==> src/rtl/bg_model_reader.sv <==
// bg_model_reader: joins background-model records with camera pixels and emits a K*sigma foreground mask stream.
module bg_model_reader #(
  parameter int WIDTH      = 320,
  parameter int HEIGHT     = 180,
  parameter int DATA_WIDTH = 336,
  parameter int K          = 3,
  parameter int MIN_SIGMA  = 2
) (
  input  logic                  clk,
  input  logic                  rst,
  input  logic                  model_tvalid,
  output logic                  model_tready,
  input  logic [DATA_WIDTH-1:0] model_tdata,
  input  logic                  model_tlast,
  input  logic                  pixel_tvalid,
  output logic                  pixel_tready,
  input  logic [23:0]           pixel_tdata,
  input  logic                  pixel_tlast,
  output logic                  mask_tvalid,
  input  logic                  mask_tready,
  output logic                  mask_tdata,
  output logic [2:0]            mask_tuser,
  output logic                  mask_tlast,
  output logic                  frame_done,
  output logic                  sync_err
);
  localparam int TOTAL = WIDTH * HEIGHT;
  localparam int CW = (TOTAL > 1) ? $clog2(TOTAL) : 1;
  typedef enum logic {RUN, DRAIN} state_t;
  state_t state_q, state_d;
  logic [CW-1:0] pix_cnt_q, pix_cnt_d;
  logic m_flag_q, m_flag_d, p_flag_q, p_flag_d, sync_err_q, sync_err_d;
  logic s1_valid_q, s1_valid_d, s1_last_q, s1_last_d;
  logic [2:0][35:0] thr_q, thr_d, thr_n;
  logic [2:0][32:0] diff_q, diff_d, diff_n;
  logic mask_tvalid_q, mask_tvalid_d, mask_tdata_q, mask_tdata_d, mask_tlast_q, mask_tlast_d;
  logic [2:0] mask_tuser_q, mask_tuser_d, flag;
  logic frame_done_q, frame_done_d;
  logic en, join_fire, at_end, err, mf, pf;
  logic unused_hi;
  assign unused_hi = ^model_tdata[DATA_WIDTH-1:192];
  // channel c: 0=B, 1=G, 2=R; sigma floor folds the negative case into the MIN_SIGMA compare
  for (genvar c = 0; c < 3; c++) begin : g_ch
    logic signed [31:0] sd;
    logic [31:0] sig;
    logic [32:0] d;
    assign sd = model_tdata[96+32*c +: 32];
    assign sig = (sd < MIN_SIGMA) ? 32'(MIN_SIGMA) : sd;
    assign d = {25'b0, pixel_tdata[8*c +: 8]} - {model_tdata[32*c+31], model_tdata[32*c +: 32]};
    assign thr_n[c] = 36'(K) * {4'b0, sig};
    assign diff_n[c] = d[32] ? -d : d;
    assign flag[c] = {3'b0, diff_q[c]} > thr_q[c];
  end
  always_comb begin
    en = !mask_tvalid_q | mask_tready;
    join_fire = (state_q == RUN) & model_tvalid & pixel_tvalid & en;
    at_end = pix_cnt_q == CW'(TOTAL - 1);
    err = join_fire & ((model_tlast != at_end) | (pixel_tlast != at_end));
    model_tready = (state_q == RUN) ? join_fire : !m_flag_q;
    pixel_tready = (state_q == RUN) ? join_fire : !p_flag_q;
    mf = m_flag_q | (model_tvalid & model_tready & model_tlast);
    pf = p_flag_q | (pixel_tvalid & pixel_tready & pixel_tlast);
    state_d = state_q;
    pix_cnt_d = pix_cnt_q;
    m_flag_d = m_flag_q;
    p_flag_d = p_flag_q;
    sync_err_d = sync_err_q | err;
    if (state_q == RUN) begin
      if (join_fire) pix_cnt_d = (at_end | err) ? '0 : pix_cnt_q + 1'b1;
      if (err) begin
        state_d = DRAIN;
        m_flag_d = model_tlast;
        p_flag_d = pixel_tlast;
      end
    end else if (mf & pf) begin
      state_d = RUN;
      pix_cnt_d = '0;
      m_flag_d = 1'b0;
      p_flag_d = 1'b0;
    end else begin
      m_flag_d = mf;
      p_flag_d = pf;
    end
    s1_valid_d = en ? join_fire : s1_valid_q;
    s1_last_d = en ? (at_end | err) : s1_last_q;
    thr_d = en ? thr_n : thr_q;
    diff_d = en ? diff_n : diff_q;
    mask_tvalid_d = en ? s1_valid_q : mask_tvalid_q;
    mask_tdata_d = en ? |flag : mask_tdata_q;
    mask_tuser_d = en ? flag : mask_tuser_q;
    mask_tlast_d = en ? s1_last_q : mask_tlast_q;
    frame_done_d = mask_tvalid_q & mask_tready & mask_tlast_q;
  end
  always_ff @(posedge clk or posedge rst) begin
    if (rst) begin
      state_q <= RUN;
      pix_cnt_q <= '0;
      m_flag_q <= 1'b0;
      p_flag_q <= 1'b0;
      sync_err_q <= 1'b0;
      s1_valid_q <= 1'b0;
      s1_last_q <= 1'b0;
      thr_q <= '0;
      diff_q <= '0;
      mask_tvalid_q <= 1'b0;
      mask_tdata_q <= 1'b0;
      mask_tuser_q <= '0;
      mask_tlast_q <= 1'b0;
      frame_done_q <= 1'b0;
    end else begin
      state_q <= state_d;
      pix_cnt_q <= pix_cnt_d;
      m_flag_q <= m_flag_d;
      p_flag_q <= p_flag_d;
      sync_err_q <= sync_err_d;
      s1_valid_q <= s1_valid_d;
      s1_last_q <= s1_last_d;
      thr_q <= thr_d;
      diff_q <= diff_d;
      mask_tvalid_q <= mask_tvalid_d;
      mask_tdata_q <= mask_tdata_d;
      mask_tuser_q <= mask_tuser_d;
      mask_tlast_q <= mask_tlast_d;
      frame_done_q <= frame_done_d;
    end
  end
  assign mask_tvalid = mask_tvalid_q;
  assign mask_tdata = mask_tdata_q;
  assign mask_tuser = mask_tuser_q;
  assign mask_tlast = mask_tlast_q;
  assign frame_done = frame_done_q;
  assign sync_err = sync_err_q;
endmodule

==> config.mk <==
export PLATFORM = asap7
export DESIGN_NAME = bg_model_reader
export DESIGN_NICKNAME = d
export VERILOG_FILES = /design/src/rtl/bg_model_reader.sv
export SDC_FILE = /design/constraint.sdc
export NUM_CORES = 1
export LEC_CHECK = 0
export BUFFER_PORTS_ARGS = -buffer_cell BUFx2_ASAP7_75t_R
export CORE_ASPECT_RATIO = 1.2
export CORE_MARGIN = 2.5
export CORE_UTILIZATION = 60
export CORNER = BC
export DETAILED_ROUTE_END_ITERATION = 12
export PLACE_DENSITY = 0.9
export SLEW_MARGIN = 20
export SYNTH_ARGS = -nofsm -noshare
export SYNTH_HDL_FRONTEND = slang
export SYNTH_SLANG_ARGS = --single-unit
==> constraint.sdc <==
# times in ps, capacitances in fF
create_clock -name clk -period 660 [get_ports clk]
set_input_delay 132 -clock clk [delete_from_list [all_inputs] [get_ports clk]]
set_output_delay 132 -clock clk [all_outputs]
set_load 2 [all_outputs]
* Word level (Yosys, flattened, before mapping)
Cells that the tools add are included.
** Word-level totals
- Bits in writable memories :: 0
- Bits of input ports :: 367
- Memories :: 0
- Output and inout port bits :: 10
- Bits in registers :: 230
- Latch bits :: 0
- Logic and storage cells :: 84
- Memory bits (read-only) :: 0
** Cells by class
- Bitwise gates (word level) :: 18
- Equality and inequality tests :: 4
- Multiplexer cells :: 21
- Div/mod/pow operators :: 0
- Reductions and logical operators :: 7
- Magnitude comparators :: 6
- Add/sub/neg operators :: 7
- Shifts and indexed selects :: 0
- Multiply operators :: 3
** Operators with widths (number)
- 33-bit by 34-bit greater-than comparator with 1-bit output :: 3
- 2-bit by 32-bit multiplier with 34-bit output (first input constant) :: 3
- 33-bit two-way mux :: 3
- 33-bit negator :: 3
- 9-bit by 32-bit subtractor with 33-bit output :: 3
- 32-bit by 3-bit < comparator with 1-bit output (second input constant) :: 3
- 32-bit two-way mux :: 3
- 16-bit two-way mux :: 4
- 16-bit by 1-bit adder with 16-bit output (second input constant) :: 1
- 16-bit == test (second input constant) :: 1
- 1-bit bitwise AND :: 11
- 1-bit two-way mux :: 11
- 1-bit OR :: 6
- 2-bit nonzero test :: 2
- 1-bit logical NOT :: 3
- 3-bit OR reduction :: 1
- 1-bit != test :: 2
- 2-bit by 1-bit != test with 1-bit output (second input constant) :: 1
- 2-bit AND reduction :: 1
- 1-bit NOT :: 1

* Logic depth before layout (Yosys ltp)
Gate-level depths: netlist of run 1.
- Word-level depth :: 11
- Mapped depth :: 14
- Gate-level depth less buffers :: 13

* Least setup slack after synthesis of run 1
No wires, ideal clock.
- Path kind :: input-to-reg
- From :: input port pixel_tdata[8]
- To :: register diff_q[61] (netlist name)
- Data arrival time :: 432.8 ps
- Buffers on the path :: 0
- Setup time :: 14.7 ps
- Setup slack :: 212.5 ps
- Required time :: 645.3 ps
- Cell stages on the path :: 13
- Path through :: INVx1 > AND2x2 > FAx1 > XNOR2x2 > XNOR2x2 > NAND3x1 > AO221x1 > OR4x1 > AO211x2 > OR5x1 > OA21x2 > XOR2x2 > AO21x1
** On the way
- Longest elaborated chain between the ends :: 3
** Ends and longest elaborated chain
- start: declaration :: line 17 : input logic [23:0] pixel_tdata,
- 9-bit by 32-bit subtractor with 33-bit output * :: line 49 : assign d = {25'b0, pixel_tdata[8*c +: 8]} - {model_tdata[32*c+31], model_tdata[32*c +: 32]};
- 33-bit negator :: line 51 : assign diff_n[c] = d[32] ? -d : d;
- 33-bit two-way mux * :: line 51
- end signal: assignment :: line 119 : diff_q <= diff_d;
- end: declaration :: line 35 : logic [2:0][32:0] diff_q, diff_d, diff_n;
Every way passes the cells marked *; elsewhere a longest branch is shown, timed or not.
A chain may end at the register's enable or synchronous reset.

* Final worst setup path of run 1
- From :: input port pixel_tdata[16]
- To :: register diff_q[83] (netlist name)
The elaborated chain is that of the path after synthesis.

==> results.sh, run 1 <==
export IMPL_synth_cells=3152
export IMPL_path_cells="BUFx2 > INVx1 > AND2x2 > FAx1 > AO22x1 > OA221x2 > AOI21x1 > OR4x1 > OR4x2 > NAND2x2 > AO31x2 > XOR2x1 > AO21x1"
export IMPL_first_global_vias=27216
export IMPL_hold_class="flop to flop"
export IMPL_period_share_pct=71.0
export IMPL_worstSetupStartpoint="pixel_tdata[16]"
export IMPL_internal_power_mw=1.44
export IMPL_fin_skew_ps=5.00
export IMPL_ios=377
export IMPL_pwr_share_clk_pct=18.4
export IMPL_ys_types=55
export IMPL_crit_family="simple AND/OR/NAND/NOR gates"
export IMPL_num_antenna_cells=0
export IMPL_stdcell_count=3654
export IMPL_cp_arrival_ps=516
export IMPL_status="completed"
export IMPL_gp_congestion=0.606
export IMPL_post_route_min_period_ps=468
export IMPL_relSlewSlack_pct=20.5
export IMPL_dieArea_um2=923
export IMPL_h_tree_depth=1
export IMPL_vias=30088
export IMPL_drc=0
export IMPL_power_density_nw_per_um2=5590
export IMPL_hold_viol=0
export IMPL_max_freq_mhz=2140
export IMPL_worstSetupPathType="input pin to flop"
export IMPL_yosysWarnings=1
export IMPL_post_cts_resized=0
export IMPL_drt_iter0_drc=1091
export IMPL_start_util_pct=60.8
export IMPL_ys_top_cells_by_area="DFFASRHQNx1 (22%), XNOR2x2 (8.9%), AO21x1 (8.5%)"
export IMPL_rows=102
export IMPL_pwr_share_comb_pct=50.3
export IMPL_fp_dieW_um=28.1
export IMPL_grt_usage_pct=10.6
export IMPL_netlist_area_leader_share_pct=22.0
export IMPL_critPathRequiredTime_ps=708
export IMPL_drive_above_1_share_pct=35.4
export IMPL_coreArea_um2=635
export IMPL_avgSynthCellArea_um2=0.122
export IMPL_ys_flop_type="DFFASRHQNx1"
export IMPL_grt_pass1_wl_um=13400
export IMPL_maxCapViolCount=0
export IMPL_firstDrtPassIters=5
export IMPL_fin_tns_setup_ps=0
export IMPL_worst_slew_pin_slew_ps=255
export IMPL_r2r_start="mask_tvalid$_DFFE_PP0P_"
export IMPL_regToRegEndpoint="diff_q[60]$_DFFE_PP0P_"
export IMPL_min_path_cells=1
export IMPL_cpPeakStageDelay_ps=55
export IMPL_hpwl_um=6740
export IMPL_ys_seq_elements=224
export IMPL_yosys_area_top_type="DFFASRHQNx1"
export IMPL_synth_area_um2=386
export IMPL_totalWireLength_um=8550
export IMPL_cts_buffers=14
export IMPL_vias_per_cell=8.23
export IMPL_cts_max_path_buffers=3
export IMPL_cp_max_fo=42
export IMPL_r2r_cells=4
export IMPL_cts_hold_buffers=0
export IMPL_slowest_stage="NAND2x2"
export IMPL_startpoint_type="input pin"
export IMPL_path_clk_slew_ps=14
export IMPL_clk_latency_ps=64
export IMPL_synth_seq_area_share_pct=22.0
export IMPL_area_delta_synth_final_pct=6.65
export IMPL_portBuffers=232
export IMPL_synth_common_cells="AO21x1 (376), INVx1 (307), AND2x2 (228)"
export IMPL_cts_setup_buffers=0
export IMPL_cts_root_buf="BUFx8"
export IMPL_swShare_pct=37.2
export IMPL_power_switching_mw=0.854
export IMPL_min_delay_start="sync_err$_DFF_PP0_"
export IMPL_rsz0062_at_grt="false"
export IMPL_synthArstFlopShare_pct=100
export IMPL_p_leak_nw=240
export IMPL_seqPwrFrac_pct=31.3
export IMPL_die_h_um=32.8
export IMPL_worstHoldEndpoint="sync_err$_DFF_PP0_"
export IMPL_cts_sinks=224
export IMPL_place_inst=3629
export IMPL_finalSetupViolCount=0
export IMPL_yosysMostFrequentCell="AO21x1"
export IMPL_grt_max_degree=115
export IMPL_vdd_drop_max_v=0.00295
export IMPL_critPathBufInv=2
export IMPL_reg2reg_slack_ps=273
export IMPL_ant_nets=0
export IMPL_overflow=0
export IMPL_post_drt_wl_per_cell_um=2.34
export IMPL_slew_violations=0
export IMPL_worst_setup_path_end_kind="flop"
export IMPL_nets=3813
export IMPL_cts_tree="built"
cell families (layout without fill, tap and decap cells):
group | Yosys count | count (layout) | share of synthesized area (%)
buf+inv | 500 | 575 | 7.30
fa+ha+maj | 32 | 32 | 1.15
simple gates | 1067 | 1067 | 25.8
flops | 224 | 224 | 22.0
xor+xnor | 344 | 344 | 14.3
compound gates | 984 | 984 | 29.4
other cells | 1 | 224 | 0.0113
how the worst max path moves through the flow:
stage               slack [ps]                      to  depth (start not counted)
finish                     192  diff_q[83]$_DFFE_PP0P_                         13
global route               185  diff_q[83]$_DFFE_PP0P_                         13
CTS                        202  diff_q[83]$_DFFE_PP0P_                         13
detailed placement         137  diff_q[83]$_DFFE_PP0P_                         13
global placement           142  diff_q[83]$_DFFE_PP0P_                         13
floorplan                  103   diff_q[0]$_DFFE_PP0P_                          1
registers in the layout, summed over array words and instances, names as in the netlist:
name and count:
mask_tlast 1, diff_q 96, pix_cnt_q 16, mask_tvalid 1, thr_q 99, mask_tdata 1
s1_valid_q 1, s1_last_q 1, frame_done 1, sync_err 1, p_flag_q 1, mask_tuser 3
m_flag_q 1, state_q 1
cells in the final DEF, fill, tap and decap left out, drive strengths merged, types with 2 or more instances in the layout:
cell type,n
AO221,37
OR2,55
OA211,77
BUF,265
INV,310
NOR3,14
AO222,6
OA31,14
OA33,2
AO21,377
AOI221,9
AND2,231
AND3,177
NOR2,144
OR5,26
AOI21,39
OA222,4
XNOR2,219
OA221,3
OR3,110
AOI211,20
TIEHI,224
AO31,21
XOR2,125
NAND2,140
NAND3,13
MAJ,29
AND4,71
AO22,79
DFFASRHQN,224
OAI21,57
OA21,144
OAI22,14
AO32,36
OR4,60
AOI22,26
AND5,26
AO211,11
FA,3
OA22,7
worst register-to-register path: cells and delay by family (launching register included):
kind	cells	stage delay, ps
and+or+nand+nor	1	60
buffers and inverters	1	58
DFF	1	87
AOI/OAI and AO/OA	2	166
power groups by stage:
stage               Clock (mW)  Sequential, mW  Combinational, mW
global placement             0           0.726               1.13
CTS                      0.426           0.720               1.15
global route             0.440           0.727               1.20
floorplan                    0           0.712               1.02
finish                   0.424           0.720               1.16
detailed placement           0           0.728               1.14
layout make-up:
class,instances,area [µm²]
Tap cell,204,5.95
Inverter,308,13.5
Tie cell,224,9.80
Clock inverter,2,0.175
Multi-Input combinational cell,2427,273
Fill cell,3300,224
Clock buffer,21,5.55
Sequential cell,224,84.9
Timing Repair Buffer,244,18.7
layer usage:
layer	share of wire, %	routed length, µm	track usage [%]
M2	34	2880	23.1
M3	50	4260	22.2
M4	11	957	2.88
M5	5.2	445	3.52
M6	0.058	5	0
M7	0	0	0
through the flow:
stage / worst slack (ps) / hold slack (ps) / power, mW / util (%) / cell area [µm²]
final: 192 / 37.8 / 2.30 / 64.8 / 411
after CTS: 202 / 37.8 / 2.29 / 64.7 / 411
after floorplan: 103 / 36.0 / 1.73 / - / 396
after global placement: 142 / 37.4 / 1.85 / 63.8 / 405
after detailed placement: 137 / 37.3 / 1.87 / 63.8 / 405
after global routing: 185 / 39.5 / 2.37 / 64.8 / 411
Note: power is estimated with default switching activity, not from simulation.
==> run 2: changes to the inputs <==
Clock period 660 ps to 470 ps, I/O delays scaled along.
==> results.sh, run 2 (same netlist as run 1, synthesis figures left out) <==
export IMPL_drc=0
export IMPL_cts_buffers=14
export IMPL_rsz0062_at_grt="false"
export IMPL_slew_violations=0
export IMPL_firstDrtPassIters=4
export IMPL_reg_top3="thr_q: 99 flops, diff_q: 96 flops, pix_cnt_q: 16 flops"
export IMPL_grt_pass1_wl_um=13200
export IMPL_multi_input_area_um2=273
export IMPL_cts_setup_buffers=0
export IMPL_coreArea_um2=635
export IMPL_path_clk_slew_ps=15
export IMPL_wl_m2_um=2860
export IMPL_first_global_vias=26640
export IMPL_ant_nets=0
export IMPL_cts_max_path_buffers=3
export IMPL_drive_above_1_share_pct=35.8
export IMPL_regMostFlops="thr_q"
export IMPL_cts_sinks=224
export IMPL_worstSetupStartpoint="pixel_tdata[8]"
export IMPL_die_h_um=32.8
export IMPL_h_tree_depth=1
export IMPL_critPathRequiredTime_ps=520
export IMPL_min_delay_start="sync_err$_DFF_PP0_"
export IMPL_vdd_drop_max_v=0.00409
export IMPL_cts_root_buf="BUFx8"
export IMPL_relSlewSlack_pct=59.5
export IMPL_totalWireLength_um=8550
export IMPL_portBuffers=232
export IMPL_hold_viol=0
export IMPL_dieArea_um2=923
export IMPL_fin_tns_setup_ps=0
export IMPL_hpwl_um=6760
export IMPL_grt_max_degree=126
export IMPL_vias=30088
export IMPL_totalPowerFinal_mw=3.22
export IMPL_fp_dieW_um=28.1
export IMPL_gp_congestion=0.605
export IMPL_nets=3830
export IMPL_num_antenna_cells=0
export IMPL_highest_layer="M6"
export IMPL_rows=102
export IMPL_power_density_nw_per_um2=7780
export IMPL_layout_commonest_cell="AO21x1"
export IMPL_fin_skew_ps=5.48
export IMPL_post_drt_wl_per_cell_um=2.33
export IMPL_worst_slew_pin_slew_ps=130
export IMPL_fillers=3334
export IMPL_max_freq_mhz=2570
export IMPL_status="completed"
export IMPL_largest_reg_flops=99
export IMPL_start_util_pct=60.8
export IMPL_area_delta_synth_final_pct=7.23
export IMPL_cp_max_fo=9
export IMPL_ios=377
export IMPL_startpoint_type="input pin"
export IMPL_layout_common_cells="AO21x1 (376), INVx1 (306), BUFx2 (232)"
export IMPL_cp_arrival_ps=439
export IMPL_vias_per_cell=8.19
export IMPL_maxCapViolCount=0
export IMPL_p_leak_nw=242
export IMPL_overflow=0
export IMPL_finalSetupViolCount=0
export IMPL_m4_length_um=982
export IMPL_cts_tree="built"
export IMPL_post_route_min_period_ps=389
export IMPL_regArea_um2=84.9
export IMPL_m3_length_um=4310
export IMPL_drt_iter0_drc=918
export IMPL_hold_class="flop to flop"
export IMPL_grt_usage_pct=10.5
export IMPL_worstSetupPathType="input pin to flop"
export IMPL_cts_hold_buffers=0
export IMPL_post_cts_resized=0
export IMPL_clk_latency_ps=65
export IMPL_worst_setup_path_end_kind="flop"
export IMPL_r2r_start="mask_tvalid$_DFFE_PP0P_"
export IMPL_period_share_pct=82.9
[run 2: cell count changes in the layout (fill, tap and decap cells not counted), moves of 2 or more]
cell	previous run	this run
BUFx3	5	17
BUFx12	4	2
BUFx6f	5	9
INVx5	0	2
[run 2: final timing paths]
check	endpoint	slack, ps	cells after the start
setup / recovery	diff_q[61]$_DFFE_PP0P_	81	13
hold / removal	sync_err$_DFF_PP0_	38	1
setup reg to reg	pix_cnt_q[15]$_DFFE_PP0P_	136	9
hold reg to reg	sync_err$_DFF_PP0_	38	1
max in group asynchronous	thr_q[43]$_DFFE_PP0P_	343	3
min in group asynchronous	diff_q[84]$_DFFE_PP0P_	43	2
[run 2: power by group]
part           switching (mW)  internal [mW]  total (mW)
sequential              0.175          0.835        1.01
combinational           0.766          0.861        1.63
clock                   0.272          0.309       0.581
[run 2: area by class of cell]
type / instances / area share [%]
multi-input combinational: 2427 / 65.9
sequential: 224 / 20.5
timing repair buffer: 261 / 5.00
inverter: 308 / 3.27
tie: 224 / 2.37
tap: 204 / 1.44
clock buffer: 18 / 1.21
clock inverter: 6 / 0.240
[run 2: critical path: stages]
cell and delay [ps]:
BUFx2 16, INVx1 12, AND2x2 19, FAx1 30, AO22x1 32, OA211x2 28, AOI21x1 22, OR5x1 50
XOR2x2 26, OR5x1 47, OA21x2 22, XOR2x2 24, AO21x1 13
[run 2: per-stage QoR]
stage / cells / setup WS [ps] / util (%) / hold slack (ps) / area [µm²]
floorplan: 3375 / 60.5 / - / 36.0 / 396
global placement: 3645 / 24.9 / 64.0 / 37.4 / 407
detailed placement: 3645 / 20.0 / 64.0 / 37.5 / 407
CTS: 3669 / 84.6 / 65.0 / 38.0 / 413
global route: 3672 / 75.9 / 65.1 / 39.5 / 414
finish: 3672 / 80.6 / 65.1 / 38.1 / 414
[run 2: routing by layer]
layer  vias to the layer above  global-route usage [%]
M7                           -                       0
M1                       11560                       -
M5                           8                    2.99
M6                           0                       0
M4                         205                    3.04
M3                        1893                    22.3
M2                       16422                    22.7
==> run 3: changes to the inputs <==
Settings changed: CORE_UTILIZATION 60 to 55, PLACE_DENSITY 0.9 to 0.87.
Clock period 470 ps to 340 ps, I/O delays scaled along.
==> results.sh, run 3 (same netlist as run 1, synthesis figures left out) <==
export IMPL_status="completed"
export IMPL_ant_nets=0
export IMPL_m3_usage_pct=24.2
export IMPL_gp_congestion=0.600
export IMPL_drt_iter0_drc=747
export IMPL_cts_max_path_buffers=3
export IMPL_m4_length_um=936
export IMPL_start_util_pct=55.8
export IMPL_wl_m2_um=3010
export IMPL_fin_tns_setup_ps=0
export IMPL_place_ws_ps=-48.5
export IMPL_path_common_cell="XNOR2x2"
export IMPL_hold_ws_ps=19.6
export IMPL_coreArea_um2=691
export IMPL_h_tree_depth=1
export IMPL_drive_above_1_share_pct=43.8
export IMPL_cts_root_buf="BUFx8"
export IMPL_fin_skew_ps=6.80
export IMPL_layout_common_cells="BUFx3 (465), AO21x1 (376), INVx1 (301)"
export IMPL_use_m2_pct=22.1
export IMPL_setup_slack_ps=10.0
export IMPL_slew_violations=0
export IMPL_nets=4292
export IMPL_vdd_drop_max_v=0.00562
export IMPL_largest_reg_flops=99
export IMPL_critPathRequiredTime_ps=385
export IMPL_slowest_stage="AND5x2"
export IMPL_relSlewSlack_pct=5.42
export IMPL_post_cts_resized=0
export IMPL_portBuffers=232
export IMPL_path_cells="BUFx2 > INVx8 > AND2x4 > FAx1 > XNOR2x2 > XNOR2x2 > NAND3x1 > AO221x1 > OR4x1 > BUFx3 > AOI211x1 > AND5x2 > AND4x1 > OA21x2 > AO21x1"
export IMPL_post_route_min_period_ps=330
export IMPL_hold_class="input pin to asynchronous set/reset pin"
export IMPL_grt_usage_pct=10.6
export IMPL_use_m4_pct=2.27
export IMPL_clk_latency_ps=66
export IMPL_regMostFlops="thr_q"
export IMPL_cp_max_fo=5
export IMPL_grt_max_degree=116
export IMPL_area_delta_synth_final_pct=18.2
export IMPL_first_global_vias=29375
export IMPL_period_share_pct=97.0
export IMPL_rows=106
export IMPL_rsz0062_at_grt="false"
export IMPL_p_leak_nw=280
export IMPL_maxCapViolCount=0
export IMPL_vias=32050
export IMPL_overflow=0
export IMPL_totalPowerFinal_mw=4.68
export IMPL_final_core_util_pct=66.0
export IMPL_ios=377
export IMPL_cpPeakStageDelay_ps=32
export IMPL_worst_setup_path_end_kind="flop"
export IMPL_worst_slew_pin_slew_ps=303
export IMPL_num_antenna_cells=0
export IMPL_totalWireLength_um=9160
export IMPL_cts_hold_buffers=0
export IMPL_max_freq_mhz=3030
export IMPL_fillers=3341
export IMPL_cts_sinks=224
export IMPL_worstSetupPathType="input pin to flop"
export IMPL_die_h_um=34.0
export IMPL_finalSetupViolCount=0
export IMPL_firstDrtPassIters=4
export IMPL_vias_per_cell=7.74
export IMPL_power_density_nw_per_um2=10300
export IMPL_path_clk_slew_ps=13
export IMPL_layout_commonest_cell="BUFx3"
export IMPL_cts_buffers=14
export IMPL_dieArea_um2=992
export IMPL_cp_arrival_ps=375
export IMPL_grt_pass1_wl_um=14300
export IMPL_drc=0
export IMPL_startpoint_type="input pin"
export IMPL_gr_max_usage_layer="M3"
export IMPL_hpwl_um=7550
export IMPL_post_drt_wl_per_cell_um=2.21
export IMPL_cts_tree="built"
export IMPL_cts_setup_buffers=0
export IMPL_hold_viol=0
export IMPL_m3_length_um=4860
export IMPL_fp_dieW_um=29.2
export IMPL_reg_top3="thr_q: 99 flops, diff_q: 96 flops, pix_cnt_q: 16 flops"
-- run 3: cell count changes in the layout (fill, tap and decap cells not counted), moves of 3 or more --
cell,previous run,this run
AND2x4,3,6
BUFx3,17,465
AND4x2,0,3
BUFx16f,15,12
INVx8,0,3
NOR2x2,1,8
AND4x1,71,68
NOR2x1,143,136
AND2x2,228,225
BUFx6f,9,26
INVx1,306,301
-- run 3: layout make-up --
| type | instances | area (µm²) | area share, % |
|---|---|---|---|
| clock buffer | 20 | 5.32 | 1.17 |
| clock inverter | 4 | 0.612 | 0.134 |
| inverter | 308 | 13.9 | 3.04 |
| multi-input combinational | 2427 | 274 | 60.1 |
| sequential | 224 | 84.9 | 18.6 |
| tap | 212 | 6.18 | 1.36 |
| tie | 224 | 9.80 | 2.15 |
| timing repair buffer | 723 | 61.4 | 13.5 |
-- run 3: worst paths after layout --
path,from,endpoint,slack (ps),cells past startpoint
max in group asynchronous,rst,thr_q[59]$_DFFE_PP0P_,234,3
min reg2reg,sync_err$_DFF_PP0_,sync_err$_DFF_PP0_,38,1
max,pixel_tdata[8],diff_q[59]$_DFFE_PP0P_,10,15
min,rst,pix_cnt_q[13]$_DFFE_PP0P_,20,2
max reg2reg,pix_cnt_q[3]$_DFFE_PP0P_,pix_cnt_q[15]$_DFFE_PP0P_,40,9
min in group clk,model_tlast,m_flag_q$_DFFE_PP0P_,24,2
-- run 3: stage by stage --
step	instances	instance area, µm²
4_1_cts	4142	456
2_1_floorplan	3375	398
3_3_place_gp	4118	450
6_report	4142	456
3_5_place_dp	4118	450
5_1_grt	4142	456
-- run 3: routing by layer --
metal,up-vias,share of wire [%]
M4,206,10
M3,1921,53
M2,17433,33
M7,-,0
M1,12486,-
M6,0,0
M5,4,3.9
-- run 3: report_power, final --
group / switching, mW / internal, mW
Clock: 0.374 / 0.446
Combinational: 1.13 / 1.34
Sequential: 0.237 / 1.15
-- run 3: worst max-delay path: cells and delay by family --
kind,cells,cell delay (ps)
simple gates,5,108
compound gates,4,72
xor+xnor,2,55
buf+inv,3,42
fa+ha+maj,1,27
